$ cat config.mk
export PLATFORM = asap7
export DESIGN_NAME = mips_mem_arbiter
export DESIGN_NICKNAME = d
export VERILOG_FILES = /design/src/rtl/mips_mem_pkg.sv /design/src/rtl/mips_rr_arb2.sv /design/src/rtl/mips_mem_arbiter.sv
export SDC_FILE = /design/constraint.sdc
export NUM_CORES = 1
export LEC_CHECK = 0
export BUFFER_PORTS_ARGS = -buffer_cell BUFx4_ASAP7_75t_R
export CAP_MARGIN = 20
export CORE_MARGIN = 1.2
export CORE_UTILIZATION = 43
export CORNER = WC
export CTS_CLUSTER_DIAMETER = 15
export DETAILED_ROUTE_END_ITERATION = 6
export PLACE_DENSITY_LB_ADDON = 0.25
export SLEW_MARGIN = 40
export SYNTH_ARGS = -nofsm -noshare
export SYNTH_HDL_FRONTEND = slang
export SYNTH_SLANG_ARGS = --single-unit
$ cat constraint.sdc
# times in ps, capacitances in fF
create_clock -name CLK -period 440 [get_ports CLK]
set_input_delay 88 -clock CLK [delete_from_list [all_inputs] [get_ports CLK]]
set_output_delay 88 -clock CLK [all_outputs]
set_load 3 [all_outputs]
$ cat src/rtl/mips_mem_pkg.sv
// Shared types and default sizes for the MIPS unified-memory arbiter.
package mips_mem_pkg;

    localparam int unsigned DEF_AW      = 32;
    localparam int unsigned DEF_DW      = 32;
    localparam int unsigned DEF_TIMEOUT = 15;

    typedef enum logic [2:0] {
        StIdle,
        StCpuBusy,
        StDbgBusy,
        StCpuDone,
        StDbgDone
    } arb_state_e;

    typedef enum logic {
        GNT_CPU = 1'b0,
        GNT_DBG = 1'b1
    } gnt_e;

endpackage

$ cat src/rtl/mips_rr_arb2.sv
// Two-requester round-robin picker; the last-grant register only moves when a grant is taken.
module mips_rr_arb2
    import mips_mem_pkg::*;
(
    input  logic CLK,
    input  logic RST_N,
    input  logic req_cpu_i,
    input  logic req_dbg_i,
    input  logic take_i,
    output logic valid_o,
    output gnt_e gnt_o
);

    gnt_e last_q;

    always_comb begin
        valid_o = req_cpu_i | req_dbg_i;
        gnt_o   = GNT_CPU;
        if (req_cpu_i && req_dbg_i) begin
            if (last_q == GNT_CPU) begin
                gnt_o = GNT_DBG;
            end
        end else if (req_dbg_i) begin
            gnt_o = GNT_DBG;
        end
    end

    // Reset to DBG so the CPU wins the first contested grant.
    always_ff @(posedge CLK or negedge RST_N) begin
        if (!RST_N) begin
            last_q <= GNT_DBG;
        end else if (take_i && valid_o) begin
            last_q <= gnt_o;
        end
    end

endmodule

$ cat src/rtl/mips_mem_arbiter.sv
// Shares the unified MIPS memory between the CPU controller and a debug/loader port.
// Define MIPS_MEM_ARB_TIMEOUT_EN to abort accesses that see no MEM_READY within TIMEOUT cycles.
module mips_mem_arbiter
    import mips_mem_pkg::*;
#(
    parameter int unsigned AW      = DEF_AW,
    parameter int unsigned DW      = DEF_DW
`ifdef MIPS_MEM_ARB_TIMEOUT_EN
  , parameter int unsigned TIMEOUT = DEF_TIMEOUT
`endif
) (
    input  logic          CLK,
    input  logic          RST_N,
    input  logic          CPU_RD,
    input  logic          CPU_WR,
    input  logic [AW-1:0] CPU_ADDR,
    input  logic [DW-1:0] CPU_WDATA,
    output logic [DW-1:0] CPU_RDATA,
    output logic          CPU_STALL,
    input  logic          DBG_REQ,
    input  logic          DBG_WE,
    input  logic [AW-1:0] DBG_ADDR,
    input  logic [DW-1:0] DBG_WDATA,
    output logic [DW-1:0] DBG_RDATA,
    output logic          DBG_ACK,
    output logic          MEM_EN,
    output logic          MEM_WE,
    output logic [AW-1:0] MEM_ADDR,
    output logic [DW-1:0] MEM_WDATA,
    input  logic [DW-1:0] MEM_RDATA,
    input  logic          MEM_READY,
    output logic          ERR,
    input  logic          ERR_CLR
);

    arb_state_e state_q;
    logic       cpu_req;
    logic       arb_valid;
    gnt_e       arb_gnt;
    logic       timed_out;

    assign cpu_req   = CPU_RD | CPU_WR;
    assign CPU_STALL = cpu_req & (state_q != StCpuDone);

    mips_rr_arb2 u_rr (
        .CLK       (CLK),
        .RST_N     (RST_N),
        .req_cpu_i (cpu_req),
        .req_dbg_i (DBG_REQ),
        .take_i    (state_q == StIdle),
        .valid_o   (arb_valid),
        .gnt_o     (arb_gnt)
    );

`ifdef MIPS_MEM_ARB_TIMEOUT_EN
    localparam int unsigned CntW = $clog2(TIMEOUT + 1);
    logic [CntW-1:0] cnt_q;

    assign timed_out = !MEM_READY && (cnt_q == CntW'(TIMEOUT - 1));

    always_ff @(posedge CLK or negedge RST_N) begin
        if (!RST_N) begin
            cnt_q <= '0;
        end else if (state_q == StIdle) begin
            cnt_q <= '0;
        end else if (state_q == StCpuBusy || state_q == StDbgBusy) begin
            cnt_q <= cnt_q + 1'b1;
        end
    end
`else
    assign timed_out = 1'b0;
`endif

    always_ff @(posedge CLK or negedge RST_N) begin
        if (!RST_N) begin
            state_q   <= StIdle;
            MEM_EN    <= 1'b0;
            MEM_WE    <= 1'b0;
            MEM_ADDR  <= '0;
            MEM_WDATA <= '0;
            CPU_RDATA <= '0;
            DBG_RDATA <= '0;
            DBG_ACK   <= 1'b0;
            ERR       <= 1'b0;
        end else begin
            DBG_ACK <= 1'b0;
            // A set later in this block overrides the clear.
            if (ERR_CLR) begin
                ERR <= 1'b0;
            end
            unique case (state_q)
                StIdle: begin
                    if (arb_valid) begin
                        MEM_EN <= 1'b1;
                        if (arb_gnt == GNT_CPU) begin
                            state_q   <= StCpuBusy;
                            MEM_WE    <= CPU_WR;
                            MEM_ADDR  <= CPU_ADDR;
                            MEM_WDATA <= CPU_WDATA;
                            if (CPU_RD && CPU_WR) begin
                                ERR <= 1'b1;
                            end
                        end else begin
                            state_q   <= StDbgBusy;
                            MEM_WE    <= DBG_WE;
                            MEM_ADDR  <= DBG_ADDR;
                            MEM_WDATA <= DBG_WDATA;
                        end
                    end
                end
                StCpuBusy, StDbgBusy: begin
                    if (MEM_READY || timed_out) begin
                        MEM_EN <= 1'b0;
                        MEM_WE <= 1'b0;
                        if (timed_out) begin
                            ERR <= 1'b1;
                        end
                        if (state_q == StCpuBusy) begin
                            state_q <= StCpuDone;
                            if (!MEM_WE) begin
                                CPU_RDATA <= timed_out ? '0 : MEM_RDATA;
                            end
                        end else begin
                            state_q <= StDbgDone;
                            DBG_ACK <= 1'b1;
                            if (!MEM_WE) begin
                                DBG_RDATA <= timed_out ? '0 : MEM_RDATA;
                            end
                        end
                    end
                end
                StCpuDone, StDbgDone: begin
                    state_q <= StIdle;
                end
                default: begin
                    state_q <= StIdle;
                end
            endcase
        end
    end

endmodule

$ cat asap7_excerpts/config.mk
# Some lines of asap7/config.mk
# A value set with ?= is a default, which the design's own settings replace.
export DONT_USE_CELLS          = *x1p*_ASAP7* *xp*_ASAP7*
export DONT_USE_CELLS          += SDF* ICG*
export IO_PLACER_H             ?= M4
export IO_PLACER_V             ?= M5
export MIN_ROUTING_LAYER       ?= M2
export MIN_CLK_ROUTING_LAYER   ?= M4
export MAX_ROUTING_LAYER       ?= M7
$ cat asap7_excerpts/tech.lef
# Some lines of asap7/lef/asap7_tech_1x_201209.lef
LAYER M1
  TYPE ROUTING ;
  DIRECTION VERTICAL ;
  PITCH 0.036 ;
  WIDTH 0.018 ;
END M1
LAYER M2
  TYPE ROUTING ;
  DIRECTION HORIZONTAL ;
  WIDTH 0.018 ;
  PITCH 0.045 0.036 ;
END M2
LAYER M3
  TYPE ROUTING ;
  DIRECTION VERTICAL ;
  PITCH 0.036 ;
  WIDTH 0.018 ;
END M3
LAYER M4
  TYPE ROUTING ;
  DIRECTION HORIZONTAL ;
  PITCH 0.048 ;
  WIDTH 0.024 ;
END M4
LAYER M5
  TYPE ROUTING ;
  DIRECTION VERTICAL ;
  PITCH 0.048 ;
  WIDTH 0.024 ;
END M5
LAYER M6
  TYPE ROUTING ;
  DIRECTION HORIZONTAL ;
  PITCH 0.064 ;
  WIDTH 0.032 ;
END M6
LAYER M7
  TYPE ROUTING ;
  DIRECTION VERTICAL ;
  PITCH 0.064 ;
  WIDTH 0.032 ;
  TYPE ROUTING ;
  DIRECTION VERTICAL ;
END M7
# Some lines of asap7/lef/asap7sc7p5t_28_R_1x_220121a.lef
SITE asap7sc7p5t
  CLASS CORE ;
  SIZE 0.054 BY 0.270 ;
END asap7sc7p5t
$ cat asap7_excerpts/setRC.tcl
# Some lines of asap7/setRC.tcl
# kohm/um and fF/um, for estimates until the routed wires are extracted.
set_layer_rc -layer M2 -resistance 4.62311E-02 -capacitance 1.84542E-01
set_layer_rc -layer M3 -resistance 3.63251E-02 -capacitance 1.53955E-01
set_layer_rc -layer M4 -resistance 2.03083E-02 -capacitance 1.89434E-01
set_layer_rc -layer M5 -resistance 1.93005E-02 -capacitance 1.71593E-01
set_layer_rc -layer M6 -resistance 1.18619E-02 -capacitance 1.76146E-01
set_layer_rc -layer M7 -resistance 1.25311E-02 -capacitance 1.47030E-01
set_wire_rc -signal -resistance 3.23151E-02 -capacitance 1.73323E-01
set_wire_rc -clock -resistance 5.13971E-02 -capacitance 1.44549E-01
$ cat asap7_excerpts/cells.lib
/* Excerpt of the cell library that the flow read, with its values unchanged. Cells: for some kinds
   of gate, the type with the most total area after synthesis (run 1). It also covers part of the
   worst setup path after synthesis (run 1). Some of that path's arcs have their delay table, in
   full. Further tables are examples, with their first few index points only. Units and nominal
   conditions, the same in each file, are given once. Other cells, attributes and tables are
   omitted. */
/* asap7/lib/NLDM/asap7sc7p5t_AO_RVT_SS_nldm_211120.lib.gz */
library (asap7sc7p5t_AO_RVT_SS_nldm_211120) {
  delay_model : table_lookup;
  capacitive_load_unit (1,ff);
  leakage_power_unit : "1pW";
  time_unit : "1ps";
  voltage_unit : "1V";
  nom_temperature : 100;
  nom_voltage : 0.63;
  operating_conditions (PVT_0P63V_100C) {
    process : 1;
    temperature : 100;
    voltage : 0.63;
  }
  cell (AO21x1_ASAP7_75t_R) {
    area : 0.08748;
    leakage_power () {
      value : 1595.57;
    }
    pin (Y) {
      direction : output;
      function : "(A1 * A2) + (B)";
    }
    pin (A1) {
      direction : input;
      capacitance : 0.514506;
    }
    pin (A2) {
      direction : input;
      capacitance : 0.528252;
    }
    pin (B) {
      direction : input;
      capacitance : 0.529141;
    }
  }
}
/* asap7/lib/NLDM/asap7sc7p5t_INVBUF_RVT_SS_nldm_220122.lib.gz */
library (asap7sc7p5t_INVBUF_RVT_SS_nldm_211120) {
  lu_table_template (delay_template_7x7_x1) {
    variable_1 : input_net_transition;
    variable_2 : total_output_net_capacitance;
  }
  cell (BUFx3_ASAP7_75t_R) {
    area : 0.08748;
    pin (Y) {
      direction : output;
      function : "A";
      timing () {
        related_pin : "A";
        timing_sense : positive_unate;
        timing_type : combinational;
        cell_rise (delay_template_7x7_x1) {
          index_1 ("5, 10, 20, 40, 80, 160, 320");
          index_2 ("1.44, 2.88, 5.76, 11.52, 23.04, 46.08, 92.16");
          values ( \
            "21.6123, 25.3873, 32.0785, 44.7256, 69.5331, 118.873, 217.384", \
            "23.3848, 27.1437, 33.8478, 46.5008, 71.3093, 120.657, 219.173", \
            "27.1431, 30.8771, 37.5719, 50.2205, 75.0318, 124.384, 222.905", \
            "33.8486, 37.6256, 44.2903, 56.9299, 81.7746, 131.14, 229.669", \
            "43.5504, 47.4832, 54.324, 67.0602, 91.8163, 141.166, 239.709", \
            "57.0291, 61.3566, 68.4197, 81.1013, 105.991, 155.123, 253.688", \
            "75.1665, 80.082, 87.7301, 100.672, 125.284, 174.562, 273.628" \
          );
        }
      }
    }
    pin (A) {
      direction : input;
      capacitance : 0.587707;
    }
  }
  cell (INVx1_ASAP7_75t_R) {
    area : 0.04374;
    leakage_power () {
      value : 707.158;
    }
    pin (Y) {
      direction : output;
      function : "!A";
    }
    pin (A) {
      direction : input;
      capacitance : 0.578766;
    }
  }
  cell (INVx3_ASAP7_75t_R) {
    area : 0.0729;
    pin (Y) {
      direction : output;
      function : "!A";
      timing () {
        related_pin : "A";
        timing_sense : negative_unate;
        timing_type : combinational;
        cell_rise (delay_template_7x7_x1) {
          index_1 ("5, 10, 20, 40, 80, 160, 320");
          index_2 ("1.44, 2.88, 5.76, 11.52, 23.04, 46.08, 92.16");
          values ( \
            "7.89883, 11.0951, 17.2875, 29.6614, 54.2702, 103.538, 201.881", \
            "9.6285, 12.7958, 19.0848, 31.4124, 56.0521, 105.197, 203.59", \
            "12.6526, 16.4988, 22.6516, 35.0887, 59.7013, 108.839, 207.188", \
            "16.6741, 22.0196, 30.0672, 42.6919, 67.225, 116.441, 214.339", \
            "21.7425, 29.1648, 40.5314, 56.9898, 82.3563, 130.745, 229.26", \
            "28.1855, 38.4913, 54.226, 77.2966, 110.864, 160.448, 259.1", \
            "36.462, 50.1739, 71.7124, 103.946, 150.707, 218.588, 320.473" \
          );
        }
      }
    }
    pin (A) {
      direction : input;
      capacitance : 1.64217;
    }
  }
}
/* asap7/lib/NLDM/asap7sc7p5t_OA_RVT_SS_nldm_211120.lib.gz */
library (asap7sc7p5t_OA_RVT_SS_nldm_211120) {
  cell (OA211x2_ASAP7_75t_R) {
    area : 0.11664;
    leakage_power () {
      value : 2244.72;
    }
    pin (Y) {
      direction : output;
      function : "(A1 * B * C) + (A2 * B * C)";
    }
    pin (A1) {
      direction : input;
      capacitance : 0.452518;
    }
    pin (A2) {
      direction : input;
      capacitance : 0.481403;
    }
    pin (B) {
      direction : input;
      capacitance : 0.364942;
    }
    pin (C) {
      direction : input;
      capacitance : 0.375156;
    }
  }
}
/* asap7/lib/NLDM/asap7sc7p5t_SEQ_RVT_SS_nldm_220123.lib */
library (asap7sc7p5t_SEQ_RVT_SS_nldm_220123) {
  lu_table_template (delay_template_7x7) {
    variable_1 : input_net_transition;
    variable_2 : total_output_net_capacitance;
  }
  power_lut_template (passive_power_template_7x1) {
    variable_1 : input_transition_time;
  }
  cell (DFFASRHQNx1_ASAP7_75t_R) {
    area : 0.37908;
    leakage_power () {
      value : 4004.39;
    }
    pin (QN) {
      direction : output;
      function : "IQN";
      timing () {
        related_pin : "CLK";
        timing_sense : non_unate;
        timing_type : rising_edge;
        cell_fall (delay_template_7x7) {
          index_1 ("5, 10, 20, 40, 80, 160, 320");
          index_2 ("0.72, 1.44, 2.88, 5.76, 11.52, 23.04, 46.08");
          values ( \
            "80.3453, 89.6984, 103.894, 124.444, 157.11, 215.258, 327.35", \
            "82.1774, 91.5516, 105.75, 126.286, 158.988, 217.08, 329.112", \
            "85.879, 95.2297, 109.433, 129.978, 162.66, 220.817, 332.963", \
            "92.7843, 102.134, 116.347, 136.878, 169.595, 227.733, 339.94", \
            "103.8, 113.186, 127.4, 147.952, 180.674, 238.76, 350.848", \
            "119.48, 128.851, 143.06, 163.615, 196.357, 254.443, 366.515", \
            "141.763, 151.05, 165.217, 185.76, 218.484, 276.574, 388.898" \
          );
        }
      }
    }
    pin (CLK) {
      direction : input;
      capacitance : 0.433982;
      internal_power () {
        when : "(!D * !RESETN * !SETN * !QN)";
        rise_power (passive_power_template_7x1) {
          index_1 ("5, 10, 20");
          values ( \
            "0.212268, 0.210696, 0.208206" \
          );
        }
      }
    }
    pin (D) {
      direction : input;
      capacitance : 0.527811;
    }
    pin (RESETN) {
      direction : input;
      capacitance : 0.704025;
    }
    pin (SETN) {
      direction : input;
      capacitance : 1.02641;
    }
    ff (IQN,IQNN) {
      clear : "!SETN";
      clocked_on : "CLK";
      next_state : "!D";
      preset : "!RESETN";
    }
  }
}
/* asap7/lib/NLDM/asap7sc7p5t_SIMPLE_RVT_SS_nldm_211120.lib.gz */
library (asap7sc7p5t_SIMPLE_RVT_SS_nldm_211120) {
  cell (NOR2x1_ASAP7_75t_R) {
    area : 0.08748;
    leakage_power () {
      value : 1352.53;
    }
    pin (Y) {
      direction : output;
      function : "(!A * !B)";
    }
    pin (A) {
      direction : input;
      capacitance : 0.940205;
    }
    pin (B) {
      direction : input;
      capacitance : 0.955654;
    }
  }
}
### Yosys cells after proc, flatten, opt, wreduce, memory -nomap -nowiden

Cells that the tools add are included.

* reduce and logical (&&, ||, !) cells: 11
* eq/ne operators: 5
* muxes and demuxes: 24
* bitwise logic cells: 5

Operator list (count)
* $mux 32: 2
* $mux 1: 15
* $mux 3: 3
* $reduce_and 4->1: 2
* $pmux 3 s2: 1
* $ne 2x2->1 const B: 2
* $pmux 1 s2: 2
* $reduce_and 2->1: 2
* $eq 3x1->1 const B: 1
* $eq 3x2->1 const B: 1
* $logic_and 1x1->1: 3
* $logic_not 3->1: 1
* $ne 3x2->1 const B: 1
* $reduce_and 3->1: 1
* $mux 2: 1
* $not 1->1: 2
* $or 1x1->1: 2
* $reduce_bool 2->1: 1
* $reduce_or 2->1: 1
* $and 1x1->1: 1

* bits of input ports: 168
* output and inout port bits: 133
* register bits: 136
* word-level logic and storage cells: 55

### Longest topological paths before layout

Gate-level depths: netlist (run 1).

* depth after elaboration: 6
* gate-level depth with buffers: 7
* depth with buffers taken out: 4

### Cells and area by module

From an unflattened synthesis (run 1), not the netlist that was laid out.

* cells, all modules: 756
* area, all modules: 103.212 µm²

By module, submodules not included
* mips_mem_arbiter: cells an instance 748, seq. area each 51.176 µm², times used 1, area an instance 102.264 µm²
* mips_rr_arb2: cells an instance 8, seq. area each 0.379 µm², times used 1, area an instance 0.948 µm²

### Worst setup path before layout (run 1)

Ideal clock, no wire load.

* path kind: reg2reg
* start: register state_q[1]
* end: register DBG_RDATA[16]
* setup slack: 75.2 ps
* arrival time: 330.6 ps
* clock period less this slack: 364.8 ps
* data required time: 405.7 ps
* path buffers: 2
* setup time: 34.3 ps
* cell stages (with the launch flop): 6
* path through: DFFASRHQNx1 INVx3 AND5x2 BUFx12f BUFx3 OA21x2

* cells in the longest elaborated chain, start to end: 3
* elaborated cells on any way between the ends: 5
* classes of those cells: eq/ne: 2; bitwise: 1; reduce/logical: 2

RTL lines
* start, declared: RTL line mips_mem_arbiter.sv:36 `arb_state_e state_q;`
* start signal, assigned: RTL line mips_mem_arbiter.sv:76 `state_q <= StIdle;`
* start signal, assigned: RTL line mips_mem_arbiter.sv:96 `state_q <= StCpuBusy;`
* start signal, assigned: RTL line mips_mem_arbiter.sv:104 `state_q <= StDbgBusy;`
* $eq 3x1->1 or $eq 3x2->1 (tied branches): RTL line mips_mem_arbiter.sv:91, mips_mem_arbiter.sv:118
* $reduce_or 2->1 or $not 1->1 (tied branches)
* $reduce_and 4->1 (no source line) (*)
* end signal, assigned: RTL line mips_mem_arbiter.sv:127 `DBG_RDATA <= timed_out ? '0 : MEM_RDATA;`
* end, declared: RTL line mips_mem_arbiter.sv:24 `output logic [DW-1:0] DBG_RDATA,`

Mark *: on every way between the ends. The rest lies on a longest branch, timed or not.
A chain may end at the register's enable or synchronous reset.

### Worst setup path in the final report (run 1)

* start: register state_q[1]
* end: register MEM_ADDR[16]

* cells in the longest elaborated chain, start to end: 2

RTL lines
* $logic_not 3->1: RTL line mips_mem_arbiter.sv:91 `unique case (state_q)`
* $reduce_and 2->1 (no source line)
* end signal, assigned: RTL line mips_mem_arbiter.sv:79 `MEM_ADDR <= '0;`
* end signal, assigned: RTL line mips_mem_arbiter.sv:98 `MEM_ADDR <= CPU_ADDR;`
* end signal, assigned: RTL line mips_mem_arbiter.sv:106 `MEM_ADDR <= DBG_ADDR;`
* end, declared: RTL line mips_mem_arbiter.sv:28 `output logic [AW-1:0] MEM_ADDR,`

No other way between the ends.

### The excerpt's cells in the synthesized netlist (run 1)

Instances and area
* DFFASRHQNx1: count 136, area 51.555 µm²
* AO21x1: count 140, area 12.247 µm²
* OA211x2: count 65, area 7.582 µm²
* INVx1: count 139, area 6.080 µm²
* NOR2x1: count 65, area 5.686 µm²
* BUFx3: count 13, area 1.137 µm²
* INVx3: count 2, area 0.146 µm²
* types not in the excerpt (22): count 198, area 21.943 µm²
* all cells: count 758, area 106.376 µm²

### Worst setup path after synthesis (run 1), arc by arc

Ideal clock, no wire load.

* path kind: reg2reg
* clock arrival at the launching flip-flop: 0.0 ps

Arc by arc
* DFFASRHQNx1: timing arc CLK->QN, edge in and out rise->fall, input slew 0.0 ps, load capacitance 6.10 fF, arc delay 124.5 ps, output arrival 124.5 ps
* INVx3: timing arc A->Y, edge in and out fall->rise, input slew 90.1 ps, load capacitance 3.20 fF, arc delay 31.7 ps, output arrival 156.2 ps
* AND5x2: timing arc D->Y, edge in and out rise->rise, input slew 39.0 ps, load capacitance 2.18 fF, arc delay 68.3 ps, output arrival 224.5 ps
* BUFx12f: timing arc A->Y, edge in and out rise->rise, input slew 31.4 ps, load capacitance 12.11 fF, arc delay 34.5 ps, output arrival 258.9 ps
* BUFx3: timing arc A->Y, edge in and out rise->rise, input slew 22.2 ps, load capacitance 5.31 fF, arc delay 37.2 ps, output arrival 296.2 ps
* OA21x2: timing arc A2->Y, edge in and out rise->rise, input slew 31.4 ps, load capacitance 0.53 fF, arc delay 34.4 ps, output arrival 330.6 ps

* arrival time: 330.6 ps
* data required time: 405.7 ps
* setup slack: 75.2 ps

==> metrics.md, run 1 <==
| Metric | Value |
|---|---|
| Pre-CTS setup slack | `28.84 ps` |
| Layout cell share with drive strength beyond 1 | `47.28%` |
| ANT nets after route | `0` |
| Worst slew pin tran | `170.4 ps` |
| Std-Cell Rows | `57` |
| Critical Path Source | `state_q[1]` |
| Root buffer cell | `BUFx4` |
| Max frequency | `2296 MHz` |
| Num ports | `301` |
| Die height | `18.13 um` |
| Mapped Area | `106.4 um2` |
| Critical path required time | `528 ps` |
| Status | `complete, no violations` |
| Max-slew headroom | `46.74%` |
| Skew-Pair Late Insertion Delay | `122 ps` |
| Vias | `8,493` |
| Clock-pin slew on the worst setup and hold paths | `22 ps` |
| Sequential power share | `29.9%` |
| Die area | `328.6 um2` |
| CTS buffer count | `17` |
| RR Startpoint | `state_q[1]` |
| DR iter-0 viols | `268` |
| Final Max Slew Viols | `0` |
| Gpl congestion | `0.5601` |
| Tcrit/Tclk final | `98.99%` |
| Distinct cells, synth | `29` |
| Number of diodes | `0` |
| Initial core utilization | `44.14%` |
| Ys async rst share | `100.0%` |
| Leakage | `1553 nW` |
| Max incr delay on CP | `116 ps` |
| Top cells by area, synth | `DFFASRHQNx1 (48%), AO21x1 (12%), OA211x2 (7.1%)` |
| Gate power share | `55.8%` |
| Clock Power Share | `14.2%` |
| Syn Inst Count | `758` |
| CP cell instances | `BUFx2 -> AND3x4 -> BUFx6f -> AO21x1 -> OA21x2` |
| Dpl hpwl | `2.007 mm` |
| TritonCTS Sinks | `136` |
| Largest net degree at the start of global routing | `67` |
| Final-report hold violation count | `0` |
| P_sw | `0.6913 mW` |
| Fin cells | `1,309` |
| Port bufs | `300` |
| Register area share after synthesis | `48.46%` |
| Final instance area | `147.6 um2` |
| WL/cell | `2.069 um` |
| Pwr Total | `1.952 mW` |
| Placed cell area | `141.4 um2` |
| #FFs+latches synth | `136` |
| Synth area leader | `DFFASRHQNx1` |
| Ys flop type | `DFFASRHQNx1` |
| Area grow syn2layout | `38.73%` |
| DRC | `0` |
| R2R setup slack | `4 ps` |
| Hold_sp | `ERR_CLR` |
| Fin worst setup slack | `4.461 ps` |
| Net Sw Frac | `35.42%` |
| First-pass GRT wire length | `4.152 mm` |
| Hold crit path type | `in -> reg` |
| Drt pass-1 iters | `4` |
| Die width | `18.13 um` |
| Maximum capacitance violations | `0` |
| Worst R2R Path Depth | `5` |
| Critical R2R Capture | `MEM_ADDR[16]` |
| Total GRT Usage | `9.823%` |
| H-tree depth | `4` |
| Top-area cell type share of the netlist area | `48.46%` |
| Endpoint type of the worst setup path | `flip-flop` |
| Setup-failing EPs final | `0` |
| Crit path kind | `reg -> reg` |
| Clock Skews | `7.599 ps` |
| CTS max path bufs | `2` |
| Post-route minimum period | `435.5 ps` |
| Remaining Overflow, GRT | `0` |
| Routed WL | `2.708 mm` |
| PwrDens | `13,230 nW/um2` |
| Synth warn | `1` |
| Slowest-stage cell, CP | `DFFASRHQNx1` |
| Leading cell type by number of instances after synthesis | `AO21x1` |
| Int Pwr | `1.259 mW` |
| Via/cell ratio | `6.488` |
| Setup crit start kind | `flip-flop` |
| Worst setup path end | `MEM_ADDR[16]` |
| Nets | `1,351` |
| Avg Inst Size Synth | `0.1403 um2` |
| Max FO, Critical Path | `54` |
| IR drop worst, VDD | `5.462 mV` |
| Vias in the first global route | `8,089` |
| Top post-synthesis cells by count | `AO21x1 (140), INVx1 (139), DFFASRHQNx1 (136)` |
| Placed Cells incl. Taps | `1,268` |
| Core Region | `241.0 um2` |
| Worst path arrival time | `524 ps` |
| CTS tree | `done` |
area by class of cell:
class | count | area (um2)
clock buffers | 22 | 4.199
clock inverters | 9 | 0.7873
tie cells | 136 | 5.949
multi-input cells | 415 | 41.17
repair buffers | 336 | 34.37
well taps | 114 | 3.324
inverters | 141 | 6.226
flip-flops and latches | 136 | 51.55
fillers | 1335 | 93.43
metrics by stage:
| stage | hold WS, ps | setup TNS (ps) | utilization, % |
|---|---|---|---|
| floorplan | 45.16 | 0 | - |
| global placement | 100.0 | 0 | 58.65 |
| detailed placement | 105.3 | 0 | 58.66 |
| CTS | 3.893 | -2.267 | 60.85 |
| global route | 2.250 | -11.08 | 61.23 |
| finish | 6.608 | 0 | 61.23 |
cells by family after synthesis:
family	synth area share, %
xor gates and xnor gates	0.1508
AOI/OAI and AO/OA	31.26
and+or+nand+nor	7.237
DFF	48.46
buffers and inverters	12.84
other	0.04112
metal layers:
| metal | share of wire (%) | global-route usage [%] | wire length [um] | up-vias |
|---|---|---|---|---|
| M7 | 0 | 0 | 0 | - |
| M6 | 0 | 0 | 0 | 0 |
| M5 | 7.8 | 4.819 | 212 | 2 |
| M4 | 14 | 5.169 | 371 | 183 |
| M3 | 44 | 17.82 | 1203 | 611 |
| M2 | 34 | 21.16 | 920 | 4485 |
| M1 | - | - | - | 3212 |
registers in the layout, indices dropped and copies added, names as in the netlist:
register and cells:
MEM_EN 1, state_q 3, ERR 1, u_rr.last_q 1, DBG_ACK 1, MEM_WDATA 32
CPU_RDATA 32, DBG_RDATA 32, MEM_WE 1, MEM_ADDR 32
layout by cell type (no fill, tap or decap), types with 18 or more instances in the layout:
| master | n |
|---|---|
| BUFx4 | 300 |
| AO21x1 | 140 |
| INVx1 | 139 |
| DFFASRHQNx1 | 136 |
| TIEHIx1 | 136 |
| OA21x2 | 67 |
| OA211x2 | 65 |
| NOR2x1 | 64 |
| AO21x2 | 54 |
| BUFx2 | 19 |
| BUFx10 | 18 |
worst max-delay path, delay by kind of cell, from the launching register on:
| kind | cells | cell delay (ps) |
|---|---|---|
| compound gates | 2 | 76 |
| flops | 1 | 116 |
| buf+inv | 2 | 119 |
| simple gates | 1 | 63 |
repair_timing:
item | in CTS | in global routing
endpoints found under the setup margin | 1 | 39
endpoints found under the hold margin | 39 | 2
resized for setup | 1 | 3
hold buffers | 1 | 1
setup buffers | 4 | 3
power groups by stage:
| stage | logic (mW) | clock network [mW] | registers (mW) |
|---|---|---|---|
| after floorplan | 0.769 | 0 | 0.583 |
| after global placement | 1.07 | 0 | 0.591 |
| after detailed placement | 1.07 | 0 | 0.593 |
| after CTS | 1.08 | 0.280 | 0.585 |
| after global routing | 1.14 | 0.289 | 0.594 |
| final | 1.09 | 0.277 | 0.584 |
how the worst min path moves through the flow:
stage	endpoint	cells after the start
2_1_floorplan	u_rr.last_q	0
3_3_place_gp	MEM_EN	2
3_5_place_dp	MEM_EN	2
4_1_cts	MEM_WDATA[24]	2
5_1_grt	CPU_RDATA[30]	2
6_report	ERR	3
(Power assumes the default switching activity.)
==> inputs of run 2 (changes only) <==
==> constraint.sdc (replaced) <==
# times in ps, capacitances in fF
create_clock -name CLK -period 450 [get_ports CLK]
set_input_delay 90 -clock CLK [delete_from_list [all_inputs] [get_ports CLK]]
set_output_delay 90 -clock CLK [all_outputs]
set_load 3 [all_outputs]
==> run 2 against run 1 <==
Design area is essentially flat. Wire length is 1.8% higher. Critical path depth is 1 lower. Sequential share of layout area barely moved. Power shrank 2.9%. Setup slack improved by 7.5 ps. Flip-flop and latch count did not move. Cell count is 0.23% higher. Combinational power is essentially flat. First-iteration DRC count fell by 35%. Largest power group unchanged.
==> metrics.md, run 2 (synthesis results as in run 1) <==
| Metric | Value |
|---|---|
| Status | `complete, no violations` |
| Final instance area | `147.4 um2` |
| Clock Skews | `7.781 ps` |
| Worst path bufs/invs | `2` |
| Dpl hpwl | `2.084 mm` |
| Root buffer cell | `BUFx4` |
| ANT nets after route | `0` |
| Std-Cell Rows | `57` |
| Critical R2R Capture | `MEM_WDATA[2]` |
| Setup_tns | `0 ps` |
| Drt pass-1 iters | `5` |
| FF+latch area | `51.55 um2` |
| Worst path arrival time | `348 ps` |
| Hold_sp | `MEM_READY` |
| Maximum capacitance violations | `0` |
| Remaining Overflow, GRT | `0` |
| Die height | `18.13 um` |
| CP cell instances | `BUFx3 -> NOR2x2 -> AOI21x1 -> BUFx4` |
| Most frequent cells in the layout | `BUFx4 (300), AO21x1 (140), INVx1 (139)` |
| Hold crit path type | `in -> reg` |
| Critical Path Source | `state_q[1]` |
| CTS tree | `done` |
| Vias in the first global route | `8,068` |
| Multi-input gate area | `41.17 um2` |
| Fin util | `61.17%` |
| Min-Delay Path Depth | `2` |
| CTS max path bufs | `2` |
| Max FO, Critical Path | `5` |
| DR iter-0 viols | `174` |
| WHS Endpoint | `state_q[1]` |
| Placed cell area | `141.5 um2` |
| Fin Hold WS | `8.768 ps` |
| TritonCTS Sinks | `136` |
| Crit path max-delay family | `flip-flops` |
| Setup-failing EPs final | `0` |
| WL/cell | `2.102 um` |
| Commonest non-fill, non-tap cell in the layout | `BUFx4` |
| Max frequency | `2283 MHz` |
| R2R setup slack | `19 ps` |
| Initial core utilization | `44.14%` |
| Setup crit start kind | `flip-flop` |
| Vias | `8,587` |
| Tcrit/Tclk final | `97.34%` |
| Crit path kind | `reg -> out` |
| CP Depth | `4` |
| Clock-pin slew on the worst setup and hold paths | `23 ps` |
| Routed WL | `2.758 mm` |
| First-pass GRT wire length | `4.204 mm` |
| Die width | `18.13 um` |
| Nets | `1,353` |
| Final-report hold violation count | `0` |
| Port bufs | `300` |
| Max-slew headroom | `51.06%` |
| Num ports | `301` |
| Total GRT Usage | `10.01%` |
| Slowest-stage cell, CP | `DFFASRHQNx1` |
| Core Region | `241.0 um2` |
| H-tree depth | `4` |
| CTS buffer count | `17` |
| Post-route minimum period | `438.0 ps` |
| Critical path required time | `360 ps` |
| Worst R2R Path Depth | `6` |
| RR Startpoint | `state_q[1]` |
| Via/cell ratio | `6.545` |
| Largest net degree at the start of global routing | `48` |
| Leakage | `1541 nW` |
| Final Max Slew Viols | `0` |
| Gpl congestion | `0.5534` |
| Endpoint type of the worst setup path | `output port` |
| FILL cells | `1,279` |
| Number of diodes | `0` |
| Max incr delay on CP | `95 ps` |
| PwrDens | `12,850 nW/um2` |
| Layout cell share with drive strength beyond 1 | `47.41%` |
| Die area | `328.6 um2` |
| Worst slew pin tran | `156.6 ps` |
| IR drop worst, VDD | `5.274 mV` |
| DRC | `0` |
| Skew-Pair Late Insertion Delay | `123 ps` |
| Area grow syn2layout | `38.60%` |
## run 2: cell types whose count changed in the layout (fill, tap and decap cells not counted)
cell	change
BUFx10	-1
BUFx12f	-2
BUFx2	+2
BUFx3	+4
BUFx4f	-1
BUFx8	-2
CKINVDCx5p33	+1
INVx3	-2
INVx4	+3
INVx6	+1
## run 2: worst max-delay path by stage
stage	to	slack, ps
CTS	CPU_STALL	4
detailed placement	MEM_ADDR[21]	50
finish	CPU_STALL	12
global placement	MEM_WDATA[2]	54
global route	CPU_STALL	-0.1
floorplan	DBG_RDATA[16]	85
## run 2: worst reg2reg max path: cells and delay by family (launching register included)
kind,cells,stage delay [ps]
and+or+nand+nor,1,71
DFF,1,89
AOI/OAI and AO/OA,2,85
buffers and inverters,3,154
## run 2: timing repair
item | in CTS | in global routing
setup endpoints to repair | 1 | 1
resized for setup | 3 | 2
setup buffers | 3 | 3
hold endpoints to repair | 36 | 1
hold buffers | 1 | 1
## run 2: final cells by class
type	instances	area share (%)
clock buffer	20	2.522
clock inverter	12	0.9098
inverter	141	4.223
multi-input combinational	415	27.93
sequential	136	34.97
tap	114	2.255
tie	136	4.035
timing repair buffer	338	23.16
## run 2: metal layers
layer  share of wire (%)  routed length (um)  track usage [%]
M2                    34                 926            21.04
M3                    44                1227            18.41
M4                    14                 382            5.193
M5                   8.0                 221            5.191
M6                     0                   0                0
M7                     0                   0                0
## run 2: metrics by stage
| stage | power (mW) | instances | setup WS [ps] |
|---|---|---|---|
| 6_report | 1.895 | 1312 | 11.97 |
| 5_1_grt | 1.965 | 1312 | -0.1014 |
| 4_1_cts | 1.904 | 1307 | 3.522 |
| 3_5_place_dp | 1.631 | 1271 | 49.97 |
| 3_3_place_gp | 1.622 | 1271 | 53.52 |
| 2_1_floorplan | 1.322 | 893 | 85.15 |
## run 2: where the power goes
part | leakage [nW] | switching (mW) | internal, mW
clock network | 94.5 | 0.121 | 0.145
registers | 337 | 0.0700 | 0.501
logic | 1110 | 0.492 | 0.565
total | 1540 | 0.683 | 1.21
==> inputs of run 3 (changes only) <==
--- a/config.mk
+++ b/config.mk
@@ -12,7 +12,7 @@
 export CORNER = WC
 export CTS_CLUSTER_DIAMETER = 15
 export DETAILED_ROUTE_END_ITERATION = 6
-export PLACE_DENSITY_LB_ADDON = 0.25
+export PLACE_DENSITY = 0.76
 export SLEW_MARGIN = 40
 export SYNTH_ARGS = -nofsm -noshare
 export SYNTH_HDL_FRONTEND = slang
==> run 3 against run 2 <==
Cell count stayed put. Critical path depth is 1 lower. Die area stayed put. Global-route usage is 0.094 points lower. Design area is 0.18% higher. Register-to-register slack better by 20 ps. Combinational power hardly changed. Clock-buffer cell count is 1 higher. Power is 0.14% higher.
==> metrics.md, run 3 (synthesis results as in run 1) <==
| Metric | Value |
|---|---|
| Vias in the first global route | `8,017` |
| Critical path required time | `360 ps` |
| Clock Skews | `6.862 ps` |
| Die area | `328.6 um2` |
| Die width | `18.13 um` |
| Setup crit start kind | `flip-flop` |
| Initial core utilization | `44.14%` |
| M2 Wirelength | `1.016 mm` |
| Num ports | `301` |
| Placed cell area | `141.8 um2` |
| Vias | `8,481` |
| Skew-Pair Late Insertion Delay | `122 ps` |
| Endpoint type of the worst setup path | `output port` |
| Remaining Overflow, GRT | `0` |
| FILL cells | `1,330` |
| WL M3 | `1.143 mm` |
| Commonest non-fill, non-tap cell in the layout | `BUFx4` |
| Placed Cells incl. Taps | `1,272` |
| Max incr delay on CP | `95 ps` |
| Core Region | `241.0 um2` |
| CTS tree | `done` |
| PwrDens | `12,850 nW/um2` |
| Nets | `1,353` |
| Worst slew pin tran | `152.2 ps` |
| CTS max path bufs | `2` |
| Total GRT Usage | `9.912%` |
| Fin util | `61.28%` |
| CP cell instances | `BUFx2 -> AOI21x1 -> BUFx4` |
| Pwr Total | `1.898 mW` |
| Number of diodes | `0` |
| Max-slew headroom | `52.43%` |
| ANT nets after route | `0` |
| Final-report hold violation count | `0` |
| Pre-CTS setup slack | `32.58 ps` |
| Final Max Slew Viols | `0` |
| Fin worst setup slack | `25.28 ps` |
| Die height | `18.13 um` |
| WL/cell | `2.072 um` |
| Dpl hpwl | `2.066 mm` |
| Post-route minimum period | `424.7 ps` |
| First-pass GRT wire length | `4.214 mm` |
| IR drop worst, VDD | `5.472 mV` |
| Drt pass-1 iters | `4` |
| Port bufs | `300` |
| Final instance area | `147.7 um2` |
| H-tree depth | `4` |
| DR iter-0 viols | `284` |
| Setup_tns | `0 ps` |
| Worst path bufs/invs | `2` |
| DRC | `0` |
| Most frequent cells in the layout | `BUFx4 (300), AO21x1 (140), INVx1 (139)` |
| Fin cells | `1,312` |
| Routed WL | `2.718 mm` |
| TritonCTS Sinks | `136` |
| Crit path max-delay family | `buffers and inverters` |
| Crit path kind | `reg -> out` |
| Tcrit/Tclk final | `94.38%` |
| Slowest-stage cell, CP | `DFFASRHQNx1` |
| Worst path arrival time | `335 ps` |
| Maximum capacitance violations | `0` |
| Layout cell share with drive strength beyond 1 | `47.33%` |
| CTS buffer count | `17` |
| Status | `complete, no violations` |
| Gpl congestion | `0.5355` |
| Std-Cell Rows | `57` |
| Leakage | `1556 nW` |
| Hold crit path type | `in -> reg` |
| Largest net degree at the start of global routing | `45` |
| Max FO, Critical Path | `6` |
| Setup-failing EPs final | `0` |
| RSZ-0062 raised after global routing | `no` |
| Fin Hold WS | `8.052 ps` |
| M4 WL post-DR | `403 um` |
| Max frequency | `2355 MHz` |
| Root buffer cell | `BUFx4` |
| Via/cell ratio | `6.464` |
| Clock-pin slew on the worst setup and hold paths | `24 ps` |
| Area grow syn2layout | `38.84%` |
-- run 3: cell count changes in the layout (fill, tap and decap cells not counted) --
cell | before | now
BUFx10 | 17 | 18
INVx3 | 5 | 3
INVx6 | 2 | 1
NOR2x1 | 64 | 65
BUFx6f | 7 | 10
NOR2x2 | 2 | 1
INVx5 | 3 | 5
BUFx3 | 10 | 7
-- run 3: worst min-delay path, stage by stage --
cell,delay (ps)
BUFx4,27
INVx1,9
AO21x1,28
-- run 3: area by class of cell --
cell class                      count  area, um2  share of cell area (%)
Sequential cell                   136      51.55                   34.91
Multi-Input combinational cell    415      41.12                   27.84
Timing Repair Buffer              338      34.32                   23.24
Inverter                          141      6.226                   4.215
Tie cell                          136      5.949                   4.028
Clock buffer                       21      3.922                   2.655
Tap cell                          114      3.324                   2.251
Clock inverter                     11      1.283                  0.8687
-- run 3: timing repair --
action,in CTS,in global routing
hold buffers,3,0
pin swaps,0,0
setup buffers,4,0
resized for setup,1,0
hold endpoints to repair,43,0
endpoints found under the setup margin,1,1
-- run 3: power breakdown --
part | switching (mW) | leakage (nW) | internal [mW] | total (mW)
Clock | 0.119 | 98.1 | 0.152 | 0.271
Combinational | 0.489 | 1120 | 0.564 | 1.05
Sequential | 0.0710 | 337 | 0.501 | 0.572
Total | 0.680 | 1560 | 1.22 | 1.90
-- run 3: worst paths after layout --
kind,slack [ps],end,startpoint,cells after the start
min in group asynchronous,16,CPU_RDATA[28],RST_N,3
setup reg to reg,39,CPU_RDATA[25],state_q[0],5
hold / removal,8,ERR,ERR_CLR,3
hold reg to reg,100,MEM_EN,MEM_EN,2
max in group asynchronous,287,MEM_WDATA[13],RST_N,4
setup / recovery,25,CPU_STALL,state_q[2],3
-- run 3: metal layers --
layer / up-vias / track usage (%) / part of all wire, %
M1: 3217 / - / -
M2: 4485 / 23.05 / 37
M3: 641 / 17.02 / 42
M4: 138 / 5.791 / 15
M5: 0 / 3.667 / 5.7
M6: 0 / 0 / 0
M7: - / 0 / 0
